[src/rtl/covariance_kernel_sequencer.sv]
// Top-level ap_ctrl_hs sequencer for the covariance kernel.
// Runs column mean (s0), centering (s1), then one covariance-row pass (s2) per row.
//
// Ports:
//   ap_clk, ap_rst_n          clock, async active-low reset
//   ap_start/done/ready/idle  host block-level handshake
//   sN_start/ready/done       per-child handshake, N = 0..2
//   s2_row                    row index for the current stage-2 pass
//   cyc_s0/s1/s2              saturating cycles-in-stage counters
module covariance_kernel_sequencer #(
    parameter int OUTER_TRIP = 32,
    parameter int ROW_W      = 8,
    parameter int CNT_W      = 32
) (
    input  logic             ap_clk,
    input  logic             ap_rst_n,
    input  logic             ap_start,
    output logic             ap_done,
    output logic             ap_ready,
    output logic             ap_idle,
    output logic             s0_start,
    input  logic             s0_ready,
    input  logic             s0_done,
    output logic             s1_start,
    input  logic             s1_ready,
    input  logic             s1_done,
    output logic             s2_start,
    input  logic             s2_ready,
    input  logic             s2_done,
    output logic [ROW_W-1:0] s2_row,
    output logic [CNT_W-1:0] cyc_s0,
    output logic [CNT_W-1:0] cyc_s1,
    output logic [CNT_W-1:0] cyc_s2
);

    localparam logic [2:0] ST_IDLE = 3'd0;
    localparam logic [2:0] ST_S0   = 3'd1;
    localparam logic [2:0] ST_S1   = 3'd2;
    localparam logic [2:0] ST_S2   = 3'd3;
    localparam logic [2:0] ST_DONE = 3'd4;

    localparam logic [ROW_W-1:0] LAST_ROW = ROW_W'(OUTER_TRIP - 1);
    localparam logic [CNT_W-1:0] CNT_MAX  = '1;

    logic [2:0]       state_q, state_d;
    logic             pend_q, pend_d;
    logic [ROW_W-1:0] row_q, row_d;
    logic [CNT_W-1:0] cyc_s0_q, cyc_s0_d;
    logic [CNT_W-1:0] cyc_s1_q, cyc_s1_d;
    logic [CNT_W-1:0] cyc_s2_q, cyc_s2_d;

    function automatic logic [CNT_W-1:0] sat_inc(input logic [CNT_W-1:0] v);
        return (v == CNT_MAX) ? v : v + CNT_W'(1);
    endfunction

    always_comb begin
        state_d  = state_q;
        pend_d   = pend_q;
        row_d    = row_q;
        cyc_s0_d = cyc_s0_q;
        cyc_s1_d = cyc_s1_q;
        cyc_s2_d = cyc_s2_q;
        case (state_q)
            ST_IDLE: begin
                if (ap_start) begin
                    state_d  = ST_S0;
                    pend_d   = 1'b1;
                    row_d    = '0;
                    cyc_s0_d = '0;
                    cyc_s1_d = '0;
                    cyc_s2_d = '0;
                end
            end
            ST_S0: begin
                cyc_s0_d = sat_inc(cyc_s0_q);
                // done implies acceptance, so it wins over ready
                if (s0_done) begin
                    state_d = ST_S1;
                    pend_d  = 1'b1;
                end else if (s0_ready) begin
                    pend_d = 1'b0;
                end
            end
            ST_S1: begin
                cyc_s1_d = sat_inc(cyc_s1_q);
                if (s1_done) begin
                    state_d = ST_S2;
                    pend_d  = 1'b1;
                end else if (s1_ready) begin
                    pend_d = 1'b0;
                end
            end
            ST_S2: begin
                cyc_s2_d = sat_inc(cyc_s2_q);
                if (s2_done) begin
                    if (row_q == LAST_ROW) begin
                        state_d = ST_DONE;
                        pend_d  = 1'b0;
                    end else begin
                        // re-arm beats a same-cycle ready for the old row
                        row_d  = row_q + ROW_W'(1);
                        pend_d = 1'b1;
                    end
                end else if (s2_ready) begin
                    pend_d = 1'b0;
                end
            end
            ST_DONE: begin
                state_d = ST_IDLE;
                pend_d  = 1'b0;
            end
            default: begin
                state_d = ST_IDLE;
                pend_d  = 1'b0;
            end
        endcase
    end

    always_ff @(posedge ap_clk or negedge ap_rst_n) begin
        if (!ap_rst_n) begin
            state_q  <= ST_IDLE;
            pend_q   <= 1'b0;
            row_q    <= '0;
            cyc_s0_q <= '0;
            cyc_s1_q <= '0;
            cyc_s2_q <= '0;
        end else begin
            state_q  <= state_d;
            pend_q   <= pend_d;
            row_q    <= row_d;
            cyc_s0_q <= cyc_s0_d;
            cyc_s1_q <= cyc_s1_d;
            cyc_s2_q <= cyc_s2_d;
        end
    end

    // All outputs decode from flops, so an async reset reaches them at once.
    assign ap_idle  = (state_q == ST_IDLE);
    assign ap_done  = (state_q == ST_DONE);
    assign ap_ready = (state_q == ST_DONE);
    assign s0_start = pend_q && (state_q == ST_S0);
    assign s1_start = pend_q && (state_q == ST_S1);
    assign s2_start = pend_q && (state_q == ST_S2);
    assign s2_row   = row_q;
    assign cyc_s0   = cyc_s0_q;
    assign cyc_s1   = cyc_s1_q;
    assign cyc_s2   = cyc_s2_q;

endmodule

[config.mk]
export PLATFORM = ihp-sg13g2
export DESIGN_NAME = covariance_kernel_sequencer
export DESIGN_NICKNAME = d
export VERILOG_FILES = /design/src/rtl/covariance_kernel_sequencer.sv
export SDC_FILE = /design/constraint.sdc
export NUM_CORES = 1
export LEC_CHECK = 0
export BUFFER_PORTS_ARGS = -buffer_cell sg13g2_buf_2
export CAP_MARGIN = 20
export CORE_UTILIZATION = 44
export CTS_BUF_LIST = sg13g2_buf_2 sg13g2_buf_4 sg13g2_buf_8
export CTS_CLUSTER_SIZE = 7
export DETAILED_ROUTE_END_ITERATION = 12
export PLACE_DENSITY = 0.68
export SYNTH_ARGS = -nofsm -noshare
export SYNTH_HDL_FRONTEND = slang
export SYNTH_SLANG_ARGS = --single-unit
[constraint.sdc]
create_clock -name ap_clk -period 1.2 [get_ports ap_clk]
set_input_delay 0.06 -clock ap_clk [delete_from_list [all_inputs] [get_ports ap_clk]]
set_output_delay 0.06 -clock ap_clk [all_outputs]
set_load 0.02 [all_outputs]
==> reports/metrics.yaml, run 1 <==
status: "finished, violations left"
violations: "max-fanout violations, negative setup slack"
drt-total-wl_um: 28500
vias: 6972
path_cells: "and4_1, and4_2, buf_1, nand4_1, buf_4, buf_4, a221oi_1"
drv_fanout: 1
yosys.area_share.simple_pct: 33.4
track_usage_pct: 9.43
worst_pin_slew_ns: 0.241
synth_seq_area_share_pct: 44.5
cap_violations: 0
crit_slowest_cell: "and4_2"
nWellTaps: 0
synth_seq_cells: 108
ios: 119
postRouteAntennaNets: 0
ctsHoldBuffers: 0
critical_path.max_fanout: 6
fin_worst_skew_ns: 0.00631
root_buffer: "buf_8"
max_freq_ghz: 0.757
final_net_count: 1167
clk_pin_slew_ns: 0.03
cts.sinks: 108
viasPerCell: 5.95
ys.flop_type: "dfrbpq_1"
die_y_um: 199
avgSynthCellArea_um2: 15.4
rsz0062_at_grt: "true"
ys_types: 34
synthesis.nets: 780
syn_to_final_growth_pct: 37.6
cts_tree: "built"
fp-row-count: 43
diodes: 0
critPathKind: "reg -> reg"
path_common_cell: "buf_4"
yosys.cell_count.top_type: "dfrbpq_1"
place_ws_ns: -0.136
dieArea_um2: 39800
slew_headroom_pct: 90.4
setup_viol: 83
required_ns: 1.29
grt_remaining_overflow: 0
yosysTopAreaCell: "dfrbpq_1"
setup_ws_ns: -0.122
synth_top_cell_area_share_pct: 44.5
power_density_nw_per_um2: 759
drive_above_1_share_pct: 31.8
dr.pass1.iters: 5
leakagePower_nw: 746
yosys-top-cells-count: "108 x dfrbpq_1, 69 x o21ai_1, 61 x nor2_1"
endpoint_kind: "register"
clkLatencyLatePin_ns: 0.24
synth_area_leaders: "dfrbpq_1 44%, o21ai_1 5.3%, nand4_1 4.7%"
grt_antenna_before_repair: 0
finalMaxSlewViolations: 0
drc: 0
die_x_um: 199
start_util_pct: 44.6
post-route-period-util_pct: 110
min_period_ns: 1.32
hp-class: "in -> reg"
grt_pass1_vias: 6836
drt_iter0_drc: 510
htreeDepth: 4
cts_buffers: 17
synth_comb_area_leader: "simple AND/OR/NAND/NOR gates"
routedWlPerCell_um: 24.3
synth.cell_area_um2: 11900
synth_compound_area_share_pct: 11.3
clockBufferDepth: 2
finalSetupTns_ns: -4.83
syn_inst: 771
hold_viol: 0
place_area_um2: 14900
port_buffers: 118
yosys.area_share.xor_xnor_pct: 1.22
slowest_delay_ns: 0.26
startpoint_type: "register"
core_um2: 26700
grt_pass1_wl_um: 44200
synthMuxAreaShare_pct: 3.69
worstPathArrival_ns: 1.41
gp_congestion: 0.496
design_area_um2: 16400
grt_max_degree: 17
place_hpwl_um: 21700
yosys_warnings: 1
vdd_ir_drop_max_mv: 19.5
## power by group
| group | internal [mW] | switching [mW] |
|---|---|---|
| clock network | 1.22 | 0.920 |
| registers | 5.94 | 0.239 |
| logic | 1.69 | 2.42 |
## cells by family (layout without fill, tap and decap cells)
group | Yosys count | in the layout
compound gates | 138 | 138
mux | 22 | 22
xor+xnor | 10 | 10
simple gates | 402 | 402
buf+inv | 91 | 491
flops | 108 | 108
## cells in the final DEF, fill, tap and decap left out, types with 11 or more instances in the layout
cell type  instances
nand3_1           56
a21oi_1           32
buf_8             43
o21ai_1           69
dfrbpq_1          69
buf_1            209
nand2_1           42
nand4_1           51
dfrbpq_2          39
nor2_1            53
inv_1             35
and4_1            19
nor3_2            22
buf_4             17
buf_2            186
mux2_1            20
and2_1            39
nor4_2            14
a21o_1            15
or3_1             14
nor2_2            11
or4_1             11
## layout make-up
cell class	count	area (µm²)
clock inverter	4	21.8
clock buffer	28	501
inverter	31	169
fill	1437	10300
timing repair buffer	428	4010
sequential	108	5360
multi-input combinational	572	6300
## timing repair
item,4_1_cts,5_1_grt
setup endpoints to repair,89,111
resized for setup,56,72
setup buffers,26,23
hold endpoints to repair,0,0
pin swaps,65,52
cloned,0,0
## state kept, by name, indices dropped and copies added (netlist names)
signal,cells
cyc_s0,32
cyc_s1,32
cyc_s2,32
s2_row,8
state_q,3
pend_q,1
## metal layers
metal,track usage [%],routed length (µm),part of all wire (%)
Metal5,0,24,0.084
Metal4,0.0668,886,3.1
Metal2,24.5,15700,55
Metal3,14.2,11800,41
## stage by stage
step	hold WS (ns)	utilization [%]	power, mW	cells
finish	0.0327	61.3	12.4	1171
global route	0.0299	61.3	13.0	1171
CTS	0.0178	59.5	12.2	1152
detailed placement	0.280	55.7	10.0	1096
global placement	0.269	55.7	9.95	1096
floorplan	0.157	-	8.31	771
## critical path: cells and delay by family (launching register included)
| family | cells | cell delay, ns |
|---|---|---|
| and+or+nand+nor | 3 | 0.55 |
| buffers and inverters | 3 | 0.31 |
| DFF | 1 | 0.19 |
| AOI/OAI and AO/OA | 1 | 0.13 |
## path summary, 6_finish.rpt
check                            from         end  slack (ns)  cells after the start
max                        cyc_s0[11]   cyc_s0[1]       -0.12                      7
min                           s0_done  state_q[1]        0.03                      3
max reg2reg                cyc_s0[11]   cyc_s0[1]       -0.12                      7
min reg2reg                cyc_s0[29]  cyc_s0[29]        0.33                      2
max in group asynchronous    ap_rst_n  cyc_s1[19]        0.75                      3
min in group asynchronous    ap_rst_n   cyc_s0[8]        0.07                      1
No activity file was read; power rests on OpenSTA's default activity.
==> inputs of run 2 (changes only) <==
- PLACE_DENSITY: 0.68 -> 0.65
- clock period: 1.2 -> 1.6 ns (I/O delays scaled with it)
==> run 2 against run 1 <==
The run ends with max-fanout violations unresolved; routed wire length fell by 8.7%; utilization fell by 9.8 points; via count fell by 10%; maximum frequency fell by 12%; register-to-register slack improved by 0.22 ns; flip-flop and latch count did not move; sequential share of layout area rose by 5.7 points; non-clock buffer count fell by 191; final area fell by 16%; global-route usage fell by 0.65 points; first-iteration DRC count fell by 35%.
==> reports/metrics.yaml, run 2 (synthesis results as in run 1) <==
status: "finished, violations left"
violations: "max-fanout violations"
cts_buffers: 17
clk_pin_slew_ns: 0.03
max_freq_ghz: 0.667
final_net_count: 976
drt_iter0_drc: 333
worst_pin_slew_ns: 0.318
clockBufferDepth: 2
gp_congestion: 0.502
vias: 6242
post-route-period-util_pct: 93.7
place_hpwl_um: 20500
clkLatencyLatePin_ns: 0.23
power_switching_mw: 2.45
postRouteAntennaNets: 0
cts.sinks: 108
rsz0062_at_grt: "false"
fillCellCount: 1578
ios: 119
nWellTaps: 0
critical_path.max_fanout: 6
critPathKind: "reg -> reg"
drt-total-wl_um: 26000
pwr-share-comb_pct: 27.0
layout.cells.non_filler: 969
grt_max_degree: 17
diodes: 0
worstPathArrival_ns: 1.60
cts_tree: "built"
finalMaxSlewViolations: 0
crit_slowest_cell: "and4_1"
drc: 0
cp.buffers_inverters: 1
dieArea_um2: 39800
crit_family: "simple AND/OR/NAND/NOR gates"
p_clk_share_pct: 16.8
finalSetupTns_ns: 0
core_um2: 26700
min_period_ns: 1.50
multiInputGateArea_um2: 5900
ctsHoldBuffers: 0
slew_headroom_pct: 87.3
path_cells: "nand4_1, nor4_2, and4_1, buf_1, nor2_1, nor3_1"
vdd_ir_drop_max_mv: 7.83
grt_remaining_overflow: 0
port_buffers: 118
endpoint_kind: "register"
seqPwrFrac_pct: 56.2
hold_viol: 0
dp.cells: 946
leakagePower_nw: 865
root_buffer: "buf_8"
required_ns: 1.70
fin_worst_skew_ns: 0.00481
setup_viol: 0
syn_to_final_growth_pct: 15.6
routedWlPerCell_um: 26.8
grt_pass1_wl_um: 40900
startpoint_type: "register"
grt_antenna_before_repair: 0
dr.pass1.iters: 5
die_x_um: 199
grt_pass1_vias: 6213
drv_fanout: 1
sw_frac_of_total_pct: 28.8
layout.cells.most_common_list: "125 x buf_2, 110 x buf_1, 108 x dfrbpq_1"
htreeDepth: 4
p_int_mw: 6.05
power_density_nw_per_um2: 618
die_y_um: 199
drive_above_1_share_pct: 16.2
seq_area_um2: 5290
slowest_delay_ns: 0.30
cap_violations: 0
fp-row-count: 43
viasPerCell: 6.44
start_util_pct: 44.6
layout_commonest_cell: "buf_2"
hp-class: "in -> reg"
track_usage_pct: 8.78
## run 2: changes by cell type in the layout (fill, tap and decap cells not counted), moves of 25 or more
cell / previous run / this run
dfrbpq_2: 39 / 0
buf_8: 43 / 18
buf_1: 209 / 110
buf_2: 186 / 125
dfrbpq_1: 69 / 108
## run 2: worst paths after layout
| check | from | end | slack (ns) | depth (start not counted) |
|---|---|---|---|---|
| min in group asynchronous | ap_rst_n | cyc_s0[13] | 0.22 | 2 |
| max reg2reg | cyc_s1[2] | cyc_s1[1] | 0.10 | 6 |
| max | cyc_s1[2] | cyc_s1[1] | 0.10 | 6 |
| min | s0_done | state_q[1] | 0.06 | 3 |
| max in group asynchronous | ap_rst_n | cyc_s1[7] | 0.93 | 3 |
| min reg2reg | cyc_s0[31] | cyc_s0[31] | 0.32 | 2 |
## run 2: what timing repair did
action,in CTS,in global routing
gates resized for setup,0,1
endpoints found under the setup margin,0,14
hold endpoints to repair,0,0
setup buffers,0,2
## run 2: metrics by stage
stage	util (%)	hold slack [ns]	worst slack, ns	total power, mW	instance area [µm²]
global route	51.6	0.0556	0.00462	8.95	13800
CTS	51.5	0.0444	0.0633	8.58	13700
floorplan	-	0.177	0.147	6.14	11900
finish	51.6	0.0624	0.101	8.51	13800
global placement	49.9	0.295	0.117	7.12	13300
detailed placement	49.9	0.301	0.0782	7.13	13300
## run 2: worst register-to-register path, stage by stage (launching register included)
cell,delay (ns)
dfrbpq_1,0.24
nand4_1,0.24
nor4_2,0.26
and4_1,0.30
buf_1,0.17
nor2_1,0.07
nor3_1,0.10
## run 2: routing by layer
| layer | up-vias | part of all wire [%] | routed length, µm | GRT usage, % |
|---|---|---|---|---|
| Metal1 | 3259 | - | - | - |
| Metal2 | 2860 | 53 | 13800 | 22.1 |
| Metal3 | 123 | 44 | 11400 | 13.6 |
| Metal4 | 0 | 2.9 | 753 | 0.245 |
| Metal5 | - | 0 | 0 | 0 |
## run 2: final cells by class
class / instances / share of cell area, %
clock inverters: 4 / 0.158
clock buffers: 17 / 2.91
inverters: 31 / 1.23
multi-input cells: 572 / 42.9
repair buffers: 237 / 14.3
flip-flops and latches: 108 / 38.5
## run 2: power groups by stage
stage | clock [mW] | combinational [mW] | sequential, mW
floorplan | 0 | 1.10 | 5.04
finish | 1.43 | 2.29 | 4.78
CTS | 1.47 | 2.32 | 4.78
global placement | 0 | 2.30 | 4.82
detailed placement | 0 | 2.30 | 4.83
global route | 1.57 | 2.53 | 4.85
